<file path="src/rtl/float_relu_grad_if.sv">
// rtl/float_relu_grad_if.sv - forward, gradient and output stream bundle for float_relu_grad
interface float_relu_grad_if #(
  parameter int FW = 32,
  parameter int CW = 5
);
  logic          fwd_valid;
  logic          fwd_ready;
  logic [FW-1:0] fwd_in;
  logic          grad_valid;
  logic          grad_ready;
  logic [FW-1:0] grad_in;
  logic          out_valid;
  logic          out_ready;
  logic [FW-1:0] grad_out;
  logic [CW-1:0] mask_count;

  modport master (
    output fwd_valid, fwd_in, grad_valid, grad_in, out_ready,
    input  fwd_ready, grad_ready, out_valid, grad_out, mask_count
  );

  modport slave (
    input  fwd_valid, fwd_in, grad_valid, grad_in, out_ready,
    output fwd_ready, grad_ready, out_valid, grad_out, mask_count
  );
endinterface

</file>
<file path="src/rtl/float_relu_grad.sv">
// rtl/float_relu_grad.sv - ReLU backward gate: forward mask FIFO gating the gradient stream
// Optional leaky slope on masked-off gradients: define FLOAT_RELU_GRAD_LEAKY_EN.
module float_relu_grad #(
  parameter int EXP_WIDTH  = 8,
  parameter int MAN_WIDTH  = 23,
  parameter int DEPTH      = 16,
  parameter int LEAK_SHIFT = 6
) (
  input  logic              clk,
  input  logic              rst,
  float_relu_grad_if.slave  bus
);
  localparam int FW = 1 + EXP_WIDTH + MAN_WIDTH;
  localparam int AW = $clog2(DEPTH);
  localparam logic [AW:0] PTR_ONE = (AW+1)'(1);

  generate
    if (DEPTH < 2 || (DEPTH & (DEPTH - 1)) != 0 || LEAK_SHIFT < 1) begin : g_bad_params
      $error("float_relu_grad: DEPTH must be a power of two >= 2 and LEAK_SHIFT >= 1");
    end
  endgenerate

  logic [AW:0]     wr_ptr;
  logic [AW:0]     rd_ptr;
  logic [DEPTH-1:0] mask_mem;
  logic            full;
  logic            empty;
  logic            push;
  logic            pop;
  logic            mask_bit;
  logic            pop_bit;
  logic [FW-1:0]   gated;
  logic [FW-1:0]   out_q;
  logic            out_v;

  // Extra pointer MSB distinguishes full from empty when the low bits match.
  assign full  = (wr_ptr[AW] != rd_ptr[AW]) && (wr_ptr[AW-1:0] == rd_ptr[AW-1:0]);
  assign empty = (wr_ptr == rd_ptr);

  assign bus.fwd_ready  = !full;
  assign bus.grad_ready = !empty && (!out_v || bus.out_ready);
  assign bus.out_valid  = out_v;
  assign bus.grad_out   = out_q;
  assign bus.mask_count = wr_ptr - rd_ptr;

  assign push     = bus.fwd_valid && !full;
  assign pop      = bus.grad_valid && bus.grad_ready;
  assign mask_bit = !bus.fwd_in[FW-1] && (|bus.fwd_in[FW-2:0]);
  assign pop_bit  = mask_mem[rd_ptr[AW-1:0]];

`ifdef FLOAT_RELU_GRAD_LEAKY_EN
  logic [EXP_WIDTH-1:0] grad_exp;
  assign grad_exp = bus.grad_in[FW-2:MAN_WIDTH];

  always_comb begin
    gated = bus.grad_in;
    if (&grad_exp) begin
      gated = bus.grad_in;
    end else if (grad_exp <= EXP_WIDTH'(LEAK_SHIFT)) begin
      gated = {bus.grad_in[FW-1], {(FW-1){1'b0}}};
    end else begin
      gated = {bus.grad_in[FW-1], grad_exp - EXP_WIDTH'(LEAK_SHIFT), bus.grad_in[MAN_WIDTH-1:0]};
    end
  end
`else
  assign gated = '0;
`endif

  always_ff @(posedge clk or posedge rst) begin
    if (rst) begin
      wr_ptr <= '0;
      rd_ptr <= '0;
      out_v  <= 1'b0;
      out_q  <= '0;
    end else begin
      if (push) begin
        wr_ptr <= wr_ptr + PTR_ONE;
      end
      if (pop) begin
        rd_ptr <= rd_ptr + PTR_ONE;
        out_q  <= pop_bit ? bus.grad_in : gated;
        out_v  <= 1'b1;
      end else if (out_v && bus.out_ready) begin
        out_v  <= 1'b0;
      end
    end
  end

  // Mask storage needs no reset: entries are only read behind the write pointer.
  always_ff @(posedge clk) begin
    if (push) begin
      mask_mem[wr_ptr[AW-1:0]] <= mask_bit;
    end
  end
endmodule
</file>
<file path="src/flat_wrapper.sv">
// flat-port wrapper written by rule: the top's interface ports become plain ports
module float_relu_grad_flat 
#(
  parameter int EXP_WIDTH  = 8,
  parameter int MAN_WIDTH  = 23,
  parameter int DEPTH      = 16,
  parameter int LEAK_SHIFT = 6
)
  (clk, rst, bus_fwd_valid, bus_fwd_in, bus_grad_valid, bus_grad_in, bus_out_ready, bus_fwd_ready, bus_grad_ready, bus_out_valid, bus_grad_out, bus_mask_count);
  float_relu_grad_if bus_i ();
  input  logic clk;
  input  logic rst;
  input wire logic [$bits(bus_i.fwd_valid)-1:0] bus_fwd_valid;
  input wire logic [$bits(bus_i.fwd_in)-1:0] bus_fwd_in;
  input wire logic [$bits(bus_i.grad_valid)-1:0] bus_grad_valid;
  input wire logic [$bits(bus_i.grad_in)-1:0] bus_grad_in;
  input wire logic [$bits(bus_i.out_ready)-1:0] bus_out_ready;
  output wire logic [$bits(bus_i.fwd_ready)-1:0] bus_fwd_ready;
  output wire logic [$bits(bus_i.grad_ready)-1:0] bus_grad_ready;
  output wire logic [$bits(bus_i.out_valid)-1:0] bus_out_valid;
  output wire logic [$bits(bus_i.grad_out)-1:0] bus_grad_out;
  output wire logic [$bits(bus_i.mask_count)-1:0] bus_mask_count;
  assign bus_i.fwd_valid = bus_fwd_valid;
  assign bus_i.fwd_in = bus_fwd_in;
  assign bus_i.grad_valid = bus_grad_valid;
  assign bus_i.grad_in = bus_grad_in;
  assign bus_i.out_ready = bus_out_ready;
  assign bus_fwd_ready = bus_i.fwd_ready;
  assign bus_grad_ready = bus_i.grad_ready;
  assign bus_out_valid = bus_i.out_valid;
  assign bus_grad_out = bus_i.grad_out;
  assign bus_mask_count = bus_i.mask_count;
  float_relu_grad #(.EXP_WIDTH(EXP_WIDTH), .MAN_WIDTH(MAN_WIDTH), .DEPTH(DEPTH), .LEAK_SHIFT(LEAK_SHIFT)) u_core (.clk(clk), .rst(rst), .bus(bus_i));
endmodule
</file>
<file path="config.mk">
export PLATFORM = ihp-sg13g2
export DESIGN_NAME = float_relu_grad_flat
export DESIGN_NICKNAME = d
export VERILOG_FILES = /design/src/rtl/float_relu_grad_if.sv /design/src/rtl/float_relu_grad.sv /design/src/flat_wrapper.sv
export SDC_FILE = /design/constraint.sdc
export NUM_CORES = 1
export LEC_CHECK = 0
export ABC_AREA = 1
export BUFFER_PORTS_ARGS = -buffer_cell sg13g2_buf_2
export CAP_MARGIN = 20
export CORE_MARGIN = 20
export CORE_UTILIZATION = 53
export DETAILED_ROUTE_END_ITERATION = 6
export GPL_TIMING_DRIVEN = 0
export PLACE_DENSITY = 0.92
export SYNTH_ARGS = -nofsm -noshare
export SYNTH_HDL_FRONTEND = slang
export SYNTH_SLANG_ARGS = --single-unit
export TNS_END_PERCENT = 20
</file>
<file path="constraint.sdc">
create_clock -name clk -period 1.4 [get_ports clk]
set_input_delay 0.21 -clock clk [delete_from_list [all_inputs] [get_ports clk]]
set_output_delay 0.21 -clock clk [all_outputs]
set_load 0.01 [all_outputs]
</file>
# [Word-level counts from Yosys, hierarchy flattened]
# Cells that the tools add are included.
[classes] addsub=3 n_lt_le_gt_ge=3 eq_ne=3 mux=8 reduce_logical=14
[op_table] operator="two-way mux 32 bit" count=1
[op_table] operator="OR reduction 31 bit" count=1
[op_table] operator="bitwise mux 16 bit" count=1
[op_table] operator="adder 5 x 1 -> 5 bit, second input constant" count=2
[op_table] operator="less-than comparator 4 x 5 -> 1 bit, second input constant" count=2
[op_table] operator="logical AND 1 bit" count=7
[op_table] operator="== test 5 bit" count=1
[op_table] operator="subtractor 5 bit" count=1
[op_table] operator="binary-select mux 1 bit (select 4 bit)" count=1
[op_table] operator="demux 1 bit (select 4 bit)" count=1
[op_table] operator="== test 4 bit" count=1
[op_table] operator=">= comparator 4 x 1 -> 1 bit, second input constant" count=1
[op_table] operator="logical NOT 1 bit" count=4
[op_table] operator="two-way mux 1 bit" count=4
[op_table] operator="nonzero test 2 bit" count=1
[op_table] operator="logical OR 1 bit" count=1
[op_table] operator="inequality test 1 bit" count=1
[totals] reg_bits=59 inputBits=69 output_inout_bits=40 elab_cells=36

# [Longest topological paths before layout]
# Gate-level depths: netlist (run 1).
[logic_depth] depth_word=5 depth_mapped=11 ltp_nobuf=8

# [Worst setup path after synthesis (run 1)]
# OpenSTA, ideal clock, no wires.
[synth_path] kind="register to register" from="reg u_core.rd_ptr[1]" to="reg u_core.out_q[10] (netlist: u_core.bus.grad_out[10])" setup_ns=0.128 arrival_time_ns=1.005 required_ns=1.272 slack_ns=0.267 stages_incl_launch_ff=12 path_buffers=3 synth_period_minus_slack_ns=1.133 cell_sequence="dfrbpq_1 buf_8 xnor2_1 nand2_1 nor2_1 nand2_2 nand3_1 buf_8 buf_8 nor2b_2 nand2_1 o21ai_1"
[synth_between] elab_chain_len=4 elab_cells_between_ends=7 classes_between="eq/ne: 1; mux: 3; reduce/logical: 3"
[synth_rtl] element="start, declared" line="float_relu_grad.sv:24" source="logic [AW:0] rd_ptr;"
[synth_rtl] element="start signal, assigned" line="float_relu_grad.sv:80" source="rd_ptr <= rd_ptr + PTR_ONE;"
[synth_rtl] element="branches (longest 4 deep; another with two-way mux 32 bit)"
[synth_rtl] element="end signal, assigned" line="float_relu_grad.sv:81" source="out_q <= pop_bit ? bus.grad_in : gated;"
[synth_rtl] element="end, declared" line="float_relu_grad.sv:33" source="logic [FW-1:0] out_q;"
# Several ways; the timed one is not identified. The select of a mux whose other input is x is not followed.
# A chain may end at the register's enable or synchronous reset.

# [Worst setup path in the final report (run 1)]
[layout_path] from="reg u_core.rd_ptr[0]" to="out bus_mask_count[3]"
[layout_between] elab_chain_len=1
[layout_rtl] element="subtractor 5 bit" line="float_relu_grad.sv:44" source="assign bus.mask_count = wr_ptr - rd_ptr;"
[layout_rtl] element="end, declared" line="flat_wrapper.sv:22" source="output wire logic [$bits(bus_i.mask_count)-1:0] bus_mask_count;"
# No other way between the ends.

==> results of run 1 <==
## where the power goes
| group | switching (mW) | internal [mW] |
|---|---|---|
| clock | 0.529 | 0.871 |
| sequential | 0.259 | 3.16 |
| combinational | 1.91 | 1.54 |
| total | 2.69 | 5.57 |
## critical path: cells and delay by family, from the launching register on
kind,cells,cell delay [ns]
XOR/XNOR,1,0.11
flip-flops,1,0.19
buffers and inverters,6,0.42
AND/OR/NAND/NOR,1,0.06
AO/OA/AOI/OAI,2,0.17
## cells by family (layout without fill, tap and decap cells)
logic type,after synthesis,count (layout)
AOI/OAI and AO/OA,46,46
xor gates and xnor gates,16,16
buffers and inverters,66,247
DFF,59,59
muxes,1,1
other,1,16
and+or+nand+nor,208,208
## layer usage
| layer | vias up | GRT usage |
|---|---|---|
| Metal1 | 1670 | - |
| Metal2 | 1624 | 0.284 |
| Metal3 | 251 | 0.138 |
| Metal4 | 5 | 0.00571 |
| Metal5 | - | 0 |
## path summary, 6_finish.rpt
kind | start | endpoint | slack [ns] | depth (start not counted)
worst max-delay path | u_core.rd_ptr[0]$_DFFE_PP0P_ | bus_mask_count[3] | -0.11 | 10
worst min-delay path | bus_grad_in[5] | u_core.bus.grad_out[5]$_DFFE_PP0P_ | 0.12 | 4
max in group asynchronous | rst | u_core.bus.grad_out[11]$_DFFE_PP0P_ | 0.53 | 5
worst min register to register | u_core.wr_ptr[4]$_DFFE_PP0P_ | u_core.wr_ptr[4]$_DFFE_PP0P_ | 0.29 | 1
min in group asynchronous | rst | u_core.bus.grad_out[17]$_DFFE_PP0P_ | 0.25 | 3
worst max register to register | u_core.rd_ptr[1]$_DFFE_PP0P_ | u_core.bus.grad_out[17]$_DFFE_PP0P_ | -0.10 | 15
## layout make-up
type                            instances  area (um^2)
Multi-Input combinational cell        271         2510
Fill cell                             388         2460
Clock buffer                           17          392
Buffer                                 14          261
Inverter                               50          294
Clock inverter                          5         27.2
Tie cell                               16          116
Sequential cell                        59         2900
Timing Repair Buffer                  161         1670
## cells in the mapped netlist
library cell  instances  share of area
tiehi                 1         0.0012
buf_4                 1         0.0025
nor2b_2              20          0.044
nand3_1              47          0.073
nand2b_1              9          0.014
and2_1                1         0.0016
a21oi_1               9          0.014
xor2_1                3         0.0075
inv_1                49          0.046
o21ai_1              37          0.058
buf_1                 6         0.0075
mux2_1                1         0.0031
nor3_2                1         0.0028
nor3_1                4         0.0062
nand2_1              79          0.099
xnor2_1              13          0.032
nor2_1               26          0.032
dfrbpq_1             59           0.50
buf_2                 5         0.0078
buf_8                 4          0.016
nor4_1                3         0.0056
nor2b_1              17          0.026
nand2_2               1         0.0019
inv_2                 1         0.0012
## registers in the layout, summed over array words and instances, names as in the netlist
name and count:
u_core.bus.grad_out 32, u_core.wr_ptr 5, u_core.rd_ptr 5, u_core.mask_mem 16, u_core.bus.out_valid 1
## what timing repair did
| item | in CTS | in global routing |
|---|---|---|
| setup buffers | 18 | 11 |
| cloned | 0 | 0 |
| endpoints found under the setup margin | 61 | 64 |
| gates resized for setup | 42 | 38 |
| pin swaps | 14 | 14 |
==> impl_metrics.py, run 1 <==
metrics = {
    "layout": {
        "fin_util": 0.769,
        "nNetsFinal": 659,
        "final_area_um2": 8170,
        "fin_cells": 593,
        "drive_gt1_frac": 0.346,
        "final_cell_mix": "buf_2 (123), nand2_1 (70), dfrbpq_1 (55)",
        "diodes": 0,
        "final_common_cell": "buf_2",
        "area_growth_pct": 40.4,
    },
    "sta": {
        "finalMaxSlewViolations": 0,
        "post-route-min-period_ns": 1.51,
        "whs_ns": 0.116,
        "finalHoldViolations": 0,
        "tns_ns": -2.19,
        "rsz0062_at_grt": "yes",
        "setup_violations": 44,
        "drv_fanout": 1,
        "clock_skew_ns": 0.00903,
        "fin_crit_sh": 1.08,
        "fmax_ghz": 0.664,
        "slew_headroom": 0.855,
        "max_slew.worst_pin.slew_ns": 0.363,
        "setup_slack_ns": -0.106,
    },
    "clocking": {
        "clk_path_buf_depth": 2,
        "cts_num_sinks": 59,
        "cts_buffers": 17,
        "path_clk_slew_ns": 0.03,
        "h-tree-depth": 4,
        "cts_root_buf": "buf_4",
        "postCtsHoldBufs": 0,
        "cts_tree": "done",
        "clock_latency_ns": 0.34,
    },
    "worst_setup_path": {
        "cp-end-kind": "output pin",
        "crit_chain": "buf_8 -> buf_16 -> inv_8 -> nor2_2 -> inv_2 -> a21oi_2 -> buf_2 -> a21oi_2 -> xor2_1 -> buf_2",
        "crit_fanout": 8,
        "cp.arrival_ns": 1.30,
        "required_ns": 1.19,
        "slowest_delay_ns": 0.19,
        "slowest_stage": "dfrbpq_2",
        "cp-start-kind": "flop",
        "critical_path_class": "reg2out",
    },
    "global_routing": {
        "first_global_vias": 3260,
        "grt_pass1_wl_um": 23600,
        "globalRouteTotalUtil": 0.102,
        "grt_overflow": 0,
        "grt_max_degree": 17,
        "antenna_found_initial": 0,
    },
    "outcome": {
        "violations": "max-fanout violations, negative setup slack",
        "status": "complete, but fails checks",
    },
    "die": {
        "well_tap_count": 0,
        "ios": 109,
        "rows": 27,
        "start_util": 0.548,
        "die_h_um": 145,
        "core-area_um2": 10600,
        "die_w_um": 145,
        "die-area_um2": 21000,
    },
    "yosys": {
        "synth_comb_area_leader": "simple AND/OR/NAND/NOR gates",
        "synthCells": 397,
        "synth_xor_area_frac": 0.0399,
        "synth-simple-area-share": 0.306,
        "yosys_warnings": 1,
        "syn_area_per_cell_um2": 14.7,
        "synth_compound_area_frac": 0.0717,
        "synth-seq-area-share": 0.497,
        "ys_ff_latch": 59,
        "synth_cell_types": 24,
        "synthMuxAreaShare": 0.00312,
        "syn-cell-area_um2": 5820,
    },
    "drt": {
        "initialDrtViolationCount": 329,
        "finalWirelength_um": 16700,
        "top_layer": "Metal5",
        "metal3_length_um": 6150,
        "firstDrtPassIters": 4,
        "metal4_length_um": 1720,
        "drc": 0,
        "via_count": 3550,
        "via_per_inst": 5.99,
        "wl_metal2_um": 8830,
        "ant_nets": 0,
        "routedWlPerCell_um": 28.2,
    },
    "pwr": {
        "power_density_nw_per_um2": 1010,
        "peakVddDrop_v": 0.0101,
        "total_power_mw": 8.27,
        "power.leakage_nw": 236,
    },
    "placed_design": {
        "dp_worst_setup_slack_ns": -0.554,
        "dp.final_hpwl_um": 10900,
        "place_inst": 545,
        "gp_congestion": 0.607,
        "placed_area_um2": 7090,
        "io_buffers": 108,
    },
    "worst_hold_path": {
        "hp-class": "in2reg",
    },
    "flow_run": {
        "maxCapViolations": 0,
    },
}
Note: power is estimated with default switching activity, not from simulation.
==> run 2, diff against run 1 <==
--- a/config.mk
+++ b/config.mk
@@ -9,10 +9,10 @@
 export BUFFER_PORTS_ARGS = -buffer_cell sg13g2_buf_2
 export CAP_MARGIN = 20
 export CORE_MARGIN = 20
-export CORE_UTILIZATION = 53
+export CORE_UTILIZATION = 55
 export DETAILED_ROUTE_END_ITERATION = 6
 export GPL_TIMING_DRIVEN = 0
-export PLACE_DENSITY = 0.92
+export PLACE_DENSITY = 0.94
 export SYNTH_ARGS = -nofsm -noshare
 export SYNTH_HDL_FRONTEND = slang
 export SYNTH_SLANG_ARGS = --single-unit
==> constraint.sdc (replaced) <==
create_clock -name clk -period 1.75 [get_ports clk]
set_input_delay 0.2625 -clock clk [delete_from_list [all_inputs] [get_ports clk]]
set_output_delay 0.2625 -clock clk [all_outputs]
set_load 0.01 [all_outputs]
==> run 2 against run 1 <==
The flow finishes with violations (max-fanout violations). Via count decreased by 7.4%. Worst setup slack better by 0.17 ns. Clock power shrank 22%. Utilization decreased by 1.4 points. Final cell count shrank 3.9%. Combinational power down 34%. Hold slack better by 0.054 ns. Flip-flop and latch count is the same. Die area decreased by 2.6%. Clock-buffer cell count is the same.
==> impl_metrics.py, run 2 (synthesized netlist as in run 1, its figures left out) <==
metrics = {
    "outcome": {
        "status": "complete, but fails checks",
        "violations": "max-fanout violations",
    },
    "worst_setup_path": {
        "setup.worst_path.end": "u_core.bus.grad_out[19]$_DFFE_PP0P_",
        "slowest_stage": "dfrbpq_1",
        "rr_startpoint": "u_core.rd_ptr[0]$_DFFE_PP0P_",
        "path_common_cell": "buf_4",
        "crit_chain": "buf_4 -> buf_2 -> xnor2_1 -> nand2_2 -> nor2_2 -> nand2_2 -> nand3_1 -> buf_8 -> buf_4 -> buf_8 -> buf_4 -> nor2b_2 -> nand2_1 -> o21ai_1",
        "critical_path_class": "reg2reg",
        "crit_fanout": 8,
        "rr_worst_depth": 14,
        "rrSetupSlack_ns": 0.06,
        "reg2reg_to": "u_core.bus.grad_out[19]$_DFFE_PP0P_",
        "cp-end-kind": "flop",
        "startpoint": "u_core.rd_ptr[0]$_DFFE_PP0P_",
        "slowest_delay_ns": 0.18,
        "required_ns": 1.95,
        "cp-start-kind": "flop",
        "cp.arrival_ns": 1.88,
    },
    "sta": {
        "finalHoldViolations": 0,
        "fin_crit_sh": 0.965,
        "slew_headroom": 0.792,
        "post-route-min-period_ns": 1.69,
        "drv_fanout": 1,
        "tns_ns": 0,
        "fmax_ghz": 0.592,
        "clock_skew_ns": 0.00297,
        "finalMaxSlewViolations": 0,
        "max_slew.worst_pin.slew_ns": 0.521,
        "rsz0062_at_grt": "yes",
        "setup_violations": 0,
    },
    "placed_design": {
        "io_buffers": 108,
        "placed_area_um2": 7090,
        "dp.final_hpwl_um": 11400,
        "place_inst": 545,
        "gp_congestion": 0.567,
    },
    "layout": {
        "nNetsFinal": 636,
        "drive_gt1_frac": 0.298,
        "largest_reg_flops": 32,
        "final_cell_mix": "buf_2 (118), nand2_1 (78), dfrbpq_1 (59)",
        "area_growth_pct": 30.2,
        "final_common_cell": "buf_2",
        "final_area_um2": 7580,
        "fin_util": 0.754,
        "diodes": 0,
        "fin_cells": 570,
    },
    "global_routing": {
        "grt.busiest_layer": "Metal2",
        "use_metal3": 0.148,
        "first_global_vias": 3193,
        "grt_use_metal4": 0.00348,
        "globalRouteTotalUtil": 0.102,
        "antenna_found_initial": 0,
        "grt_max_degree": 17,
        "metal2_usage": 0.275,
        "grt_overflow": 0,
        "grt_pass1_wl_um": 22400,
    },
    "drt": {
        "drc": 0,
        "finalWirelength_um": 15000,
        "routedWlPerCell_um": 26.2,
        "via_count": 3289,
        "initialDrtViolationCount": 281,
        "firstDrtPassIters": 4,
        "ant_nets": 0,
        "via_per_inst": 5.77,
    },
    "pwr": {
        "peakVddDrop_v": 0.0155,
        "total_power_mw": 6.09,
        "power.leakage_nw": 212,
        "power_density_nw_per_um2": 804,
    },
    "worst_hold_path": {
        "worstHoldPathCells": 4,
        "hp-class": "in2reg",
    },
    "clocking": {
        "cts_tree": "done",
        "clk_path_buf_depth": 2,
        "cts_num_sinks": 59,
        "h-tree-depth": 4,
        "clock_latency_ns": 0.33,
        "cts_buffers": 17,
        "cts_root_buf": "buf_4",
        "postCtsHoldBufs": 0,
        "path_clk_slew_ns": 0.03,
    },
    "die": {
        "start_util": 0.579,
        "core-area_um2": 10000,
        "well_tap_count": 0,
        "die_h_um": 143,
        "die_w_um": 143,
        "die-area_um2": 20400,
        "rows": 26,
        "ios": 109,
    },
    "flow_run": {
        "maxCapViolations": 0,
    },
}
==> run 2: repair_timing <==
action	CTS	global route
setup buffers	1	2
endpoints found under the setup margin	20	25
pin swaps	1	1
gates resized for setup	8	7
==> run 2: layout make-up <==
class | count | area (um^2)
Sequential cell | 59 | 2890
Inverter | 50 | 274
Multi-Input combinational cell | 271 | 2470
Clock buffer | 17 | 392
Fill cell | 428 | 2470
Tie cell | 16 | 116
Buffer | 16 | 198
Timing Repair Buffer | 136 | 1210
Clock inverter | 5 | 27.2
==> run 2: where the power goes <==
part           internal, mW  total, mW  switching, mW
Combinational         0.926       2.28           1.35
Clock                 0.696       1.09          0.391
Sequential             2.52       2.73          0.208
Total                  4.14       6.09           1.95
==> run 2: worst max-delay path: cells and delay by family, from the launching register on <==
kind / cells / cell delay, ns
and+or+nand+nor: 6 / 0.46
AOI/OAI and AO/OA: 1 / 0.08
DFF: 1 / 0.18
xor gates and xnor gates: 1 / 0.18
buffers and inverters: 6 / 0.67
==> run 2: how the worst min path moves through the flow <==
stage / to / startpoint
after floorplan: u_core.mask_mem[12]$_DFFE_PP_ / u_core.mask_mem[12]$_DFFE_PP_
after global placement: u_core.mask_mem[13]$_DFFE_PP_ / u_core.mask_mem[13]$_DFFE_PP_
after detailed placement: u_core.wr_ptr[4]$_DFFE_PP0P_ / u_core.wr_ptr[4]$_DFFE_PP0P_
after CTS: u_core.bus.grad_out[1]$_DFFE_PP0P_ / bus_grad_in[1]
after global routing: u_core.bus.grad_out[1]$_DFFE_PP0P_ / bus_grad_in[1]
final: u_core.bus.grad_out[1]$_DFFE_PP0P_ / bus_grad_in[1]
==> run 2: through the flow <==
stage	hold slack, ns	setup WS [ns]
after floorplan	0.263	0.530
after global placement	0.276	0.202
after detailed placement	0.283	-0.262
after CTS	0.156	-0.00671
after global routing	0.138	-0.0740
final	0.170	0.0610
==> run 2: per-layer routing <==
metal,up-vias,wire [um],part of all wire
Metal4,8,939,0.063
Metal3,166,6130,0.41
Metal5,-,62,0.0041
Metal2,1491,7830,0.52
Metal1,1624,-,-
==> run 3, diff against run 2 <==
--- a/config.mk
+++ b/config.mk
@@ -13,6 +13,7 @@
 export DETAILED_ROUTE_END_ITERATION = 6
 export GPL_TIMING_DRIVEN = 0
 export PLACE_DENSITY = 0.94
+export REMOVE_ABC_BUFFERS = 1
 export SYNTH_ARGS = -nofsm -noshare
 export SYNTH_HDL_FRONTEND = slang
 export SYNTH_SLANG_ARGS = --single-unit
==> run 3 against run 2 <==
The run still ends with max-fanout violations unresolved. Power decreased by 0.92%. Register-to-register slack gained 0.06 ns. Die area unchanged. Wire length up 4.8%. Final area is 1.3% lower. First-iteration DRC count up 33%.
==> impl_metrics.py, run 3 (synthesized netlist as in run 1, its figures left out) <==
metrics = {
    "sta": {
        "tns_ns": 0,
        "finalMaxSlewViolations": 0,
        "setup_violations": 0,
        "clock_skew_ns": 0.00740,
        "finalHoldViolations": 0,
        "fin_crit_sh": 0.940,
        "setup_slack_ns": 0.106,
        "rsz0062_at_grt": "no",
        "max_slew.worst_pin.slew_ns": 0.423,
        "fmax_ghz": 0.608,
        "drv_fanout": 1,
        "post-route-min-period_ns": 1.64,
        "slew_headroom": 0.831,
    },
    "drt": {
        "via_count": 3419,
        "routedWlPerCell_um": 27.7,
        "via_per_inst": 6.03,
        "firstDrtPassIters": 5,
        "ant_nets": 0,
        "drc": 0,
        "initialDrtViolationCount": 373,
        "finalWirelength_um": 15700,
    },
    "global_routing": {
        "antenna_found_initial": 0,
        "first_global_vias": 3260,
        "grt_max_degree": 17,
        "grt_overflow": 0,
        "globalRouteTotalUtil": 0.105,
        "grt_pass1_wl_um": 23200,
    },
    "clocking": {
        "clock_latency_ns": 0.33,
        "cts_root_buf": "buf_4",
        "cts_buffers": 17,
        "clk_path_buf_depth": 2,
        "path_clk_slew_ns": 0.03,
        "postCtsHoldBufs": 0,
        "h-tree-depth": 4,
        "cts_num_sinks": 59,
        "cts_tree": "done",
    },
    "layout": {
        "nNetsFinal": 633,
        "area_growth_pct": 28.5,
        "final_cell_mix": "buf_2 (112), nand2_1 (79), dfrbpq_1 (57)",
        "final_common_cell": "buf_2",
        "diodes": 0,
        "fillCellCount": 386,
        "drive_gt1_frac": 0.284,
        "largest_reg_flops": 32,
    },
    "pwr": {
        "power.leakage_nw": 225,
        "power_density_nw_per_um2": 807,
        "total_power_mw": 6.04,
        "peakVddDrop_v": 0.0174,
    },
    "die": {
        "die_w_um": 143,
        "well_tap_count": 0,
        "core-area_um2": 10000,
        "start_util": 0.579,
        "ios": 109,
        "rows": 26,
        "die-area_um2": 20400,
        "die_h_um": 143,
    },
    "placed_design": {
        "gp_congestion": 0.623,
        "dp_worst_setup_slack_ns": -0.0732,
        "dp.final_hpwl_um": 11600,
        "io_buffers": 108,
    },
    "worst_setup_path": {
        "slowest_delay_ns": 0.18,
        "required_ns": 1.49,
        "cp-start-kind": "flop",
        "crit_fanout": 8,
        "crit_chain": "buf_4 -> inv_1 -> buf_4 -> nor2_2 -> inv_1 -> a21oi_2 -> o21ai_1 -> nand2_1 -> xnor2_1 -> buf_2",
        "critical_path_class": "reg2out",
        "cp.arrival_ns": 1.38,
        "cp-end-kind": "output pin",
        "slowest_stage": "dfrbpq_1",
    },
    "outcome": {
        "status": "complete, but fails checks",
        "violations": "max-fanout violations",
    },
    "worst_hold_path": {
        "hp-class": "in2reg",
    },
    "flow_run": {
        "maxCapViolations": 0,
    },
}
## run 3: cell count changes in the layout (fill, tap and decap cells not counted)
cell / previous run / this run
dfrbpq_1: 59 / 57
buf_1: 26 / 33
buf_8: 20 / 16
dfrbpq_2: 0 / 2
nand2_1: 78 / 79
nand2_2: 2 / 1
buf_2: 118 / 112
## run 3: layer usage
layer,up-vias,wire length (um),track usage
Metal1,1625,-,-
Metal2,1550,8150,0.294
Metal3,242,6020,0.141
Metal4,2,1500,0.00627
Metal5,-,2,0
## run 3: path summary, 6_finish.rpt
check / start / depth (start not counted) / slack [ns] / end
worst min-delay path: bus_grad_in[3] / 4 / 0.17 / u_core.bus.grad_out[3]$_DFFE_PP0P_
worst min register to register: u_core.wr_ptr[4]$_DFFE_PP0P_ / 1 / 0.28 / u_core.wr_ptr[4]$_DFFE_PP0P_
min in group asynchronous: rst / 3 / 0.33 / u_core.bus.grad_out[7]$_DFFE_PP0P_
worst max-delay path: u_core.rd_ptr[0]$_DFFE_PP0P_ / 10 / 0.11 / bus_mask_count[4]
max in group asynchronous: rst / 4 / 1.05 / u_core.bus.grad_out[23]$_DFFE_PP0P_
worst max register to register: u_core.rd_ptr[1]$_DFFE_PP0P_ / 12 / 0.12 / u_core.bus.grad_out[4]$_DFFE_PP0P_
## run 3: layout make-up
cell class / count / area, um^2 / area share
flip-flops and latches: 59 / 2890 / 0.387
clock inverters: 5 / 27.2 / 0.00364
repair buffers: 149 / 1310 / 0.176
tie cells: 16 / 116 / 0.0155
inverters: 50 / 274 / 0.0366
clock buffers: 17 / 392 / 0.0524
multi-input cells: 271 / 2460 / 0.329
## run 3: power breakdown
group | switching (mW) | internal, mW
Sequential | 0.222 | 2.52
Combinational | 1.32 | 0.860
Clock | 0.411 | 0.696
Total | 1.96 | 4.08
## run 3: per-stage QoR
| stage | cells | utilization | hold slack [ns] | instance area [um^2] |
|---|---|---|---|---|
| 3_3_place_gp | 504 | 0.668 | 0.274 | 6710 |
| 6_report | 567 | 0.744 | 0.168 | 7480 |
| 5_1_grt | 567 | 0.744 | 0.140 | 7480 |
| 4_1_cts | 564 | 0.739 | 0.155 | 7430 |
| 3_5_place_dp | 541 | 0.695 | 0.282 | 6980 |
| 2_1_floorplan | 396 | - | 0.263 | 5730 |
## run 3: what timing repair did
item | CTS | global route
setup endpoints to repair | 27 | 33
gates resized for setup | 8 | 9
setup buffers | 1 | 4
pin swaps | 2 | 1
## run 3: critical path, delay by kind of cell, from the launching register on
family                 cells  cell delay (ns)
buffers and inverters      5             0.45
flip-flops                 1             0.18
AO/OA/AOI/OAI              2             0.18
AND/OR/NAND/NOR            2             0.13
XOR/XNOR                   1             0.11
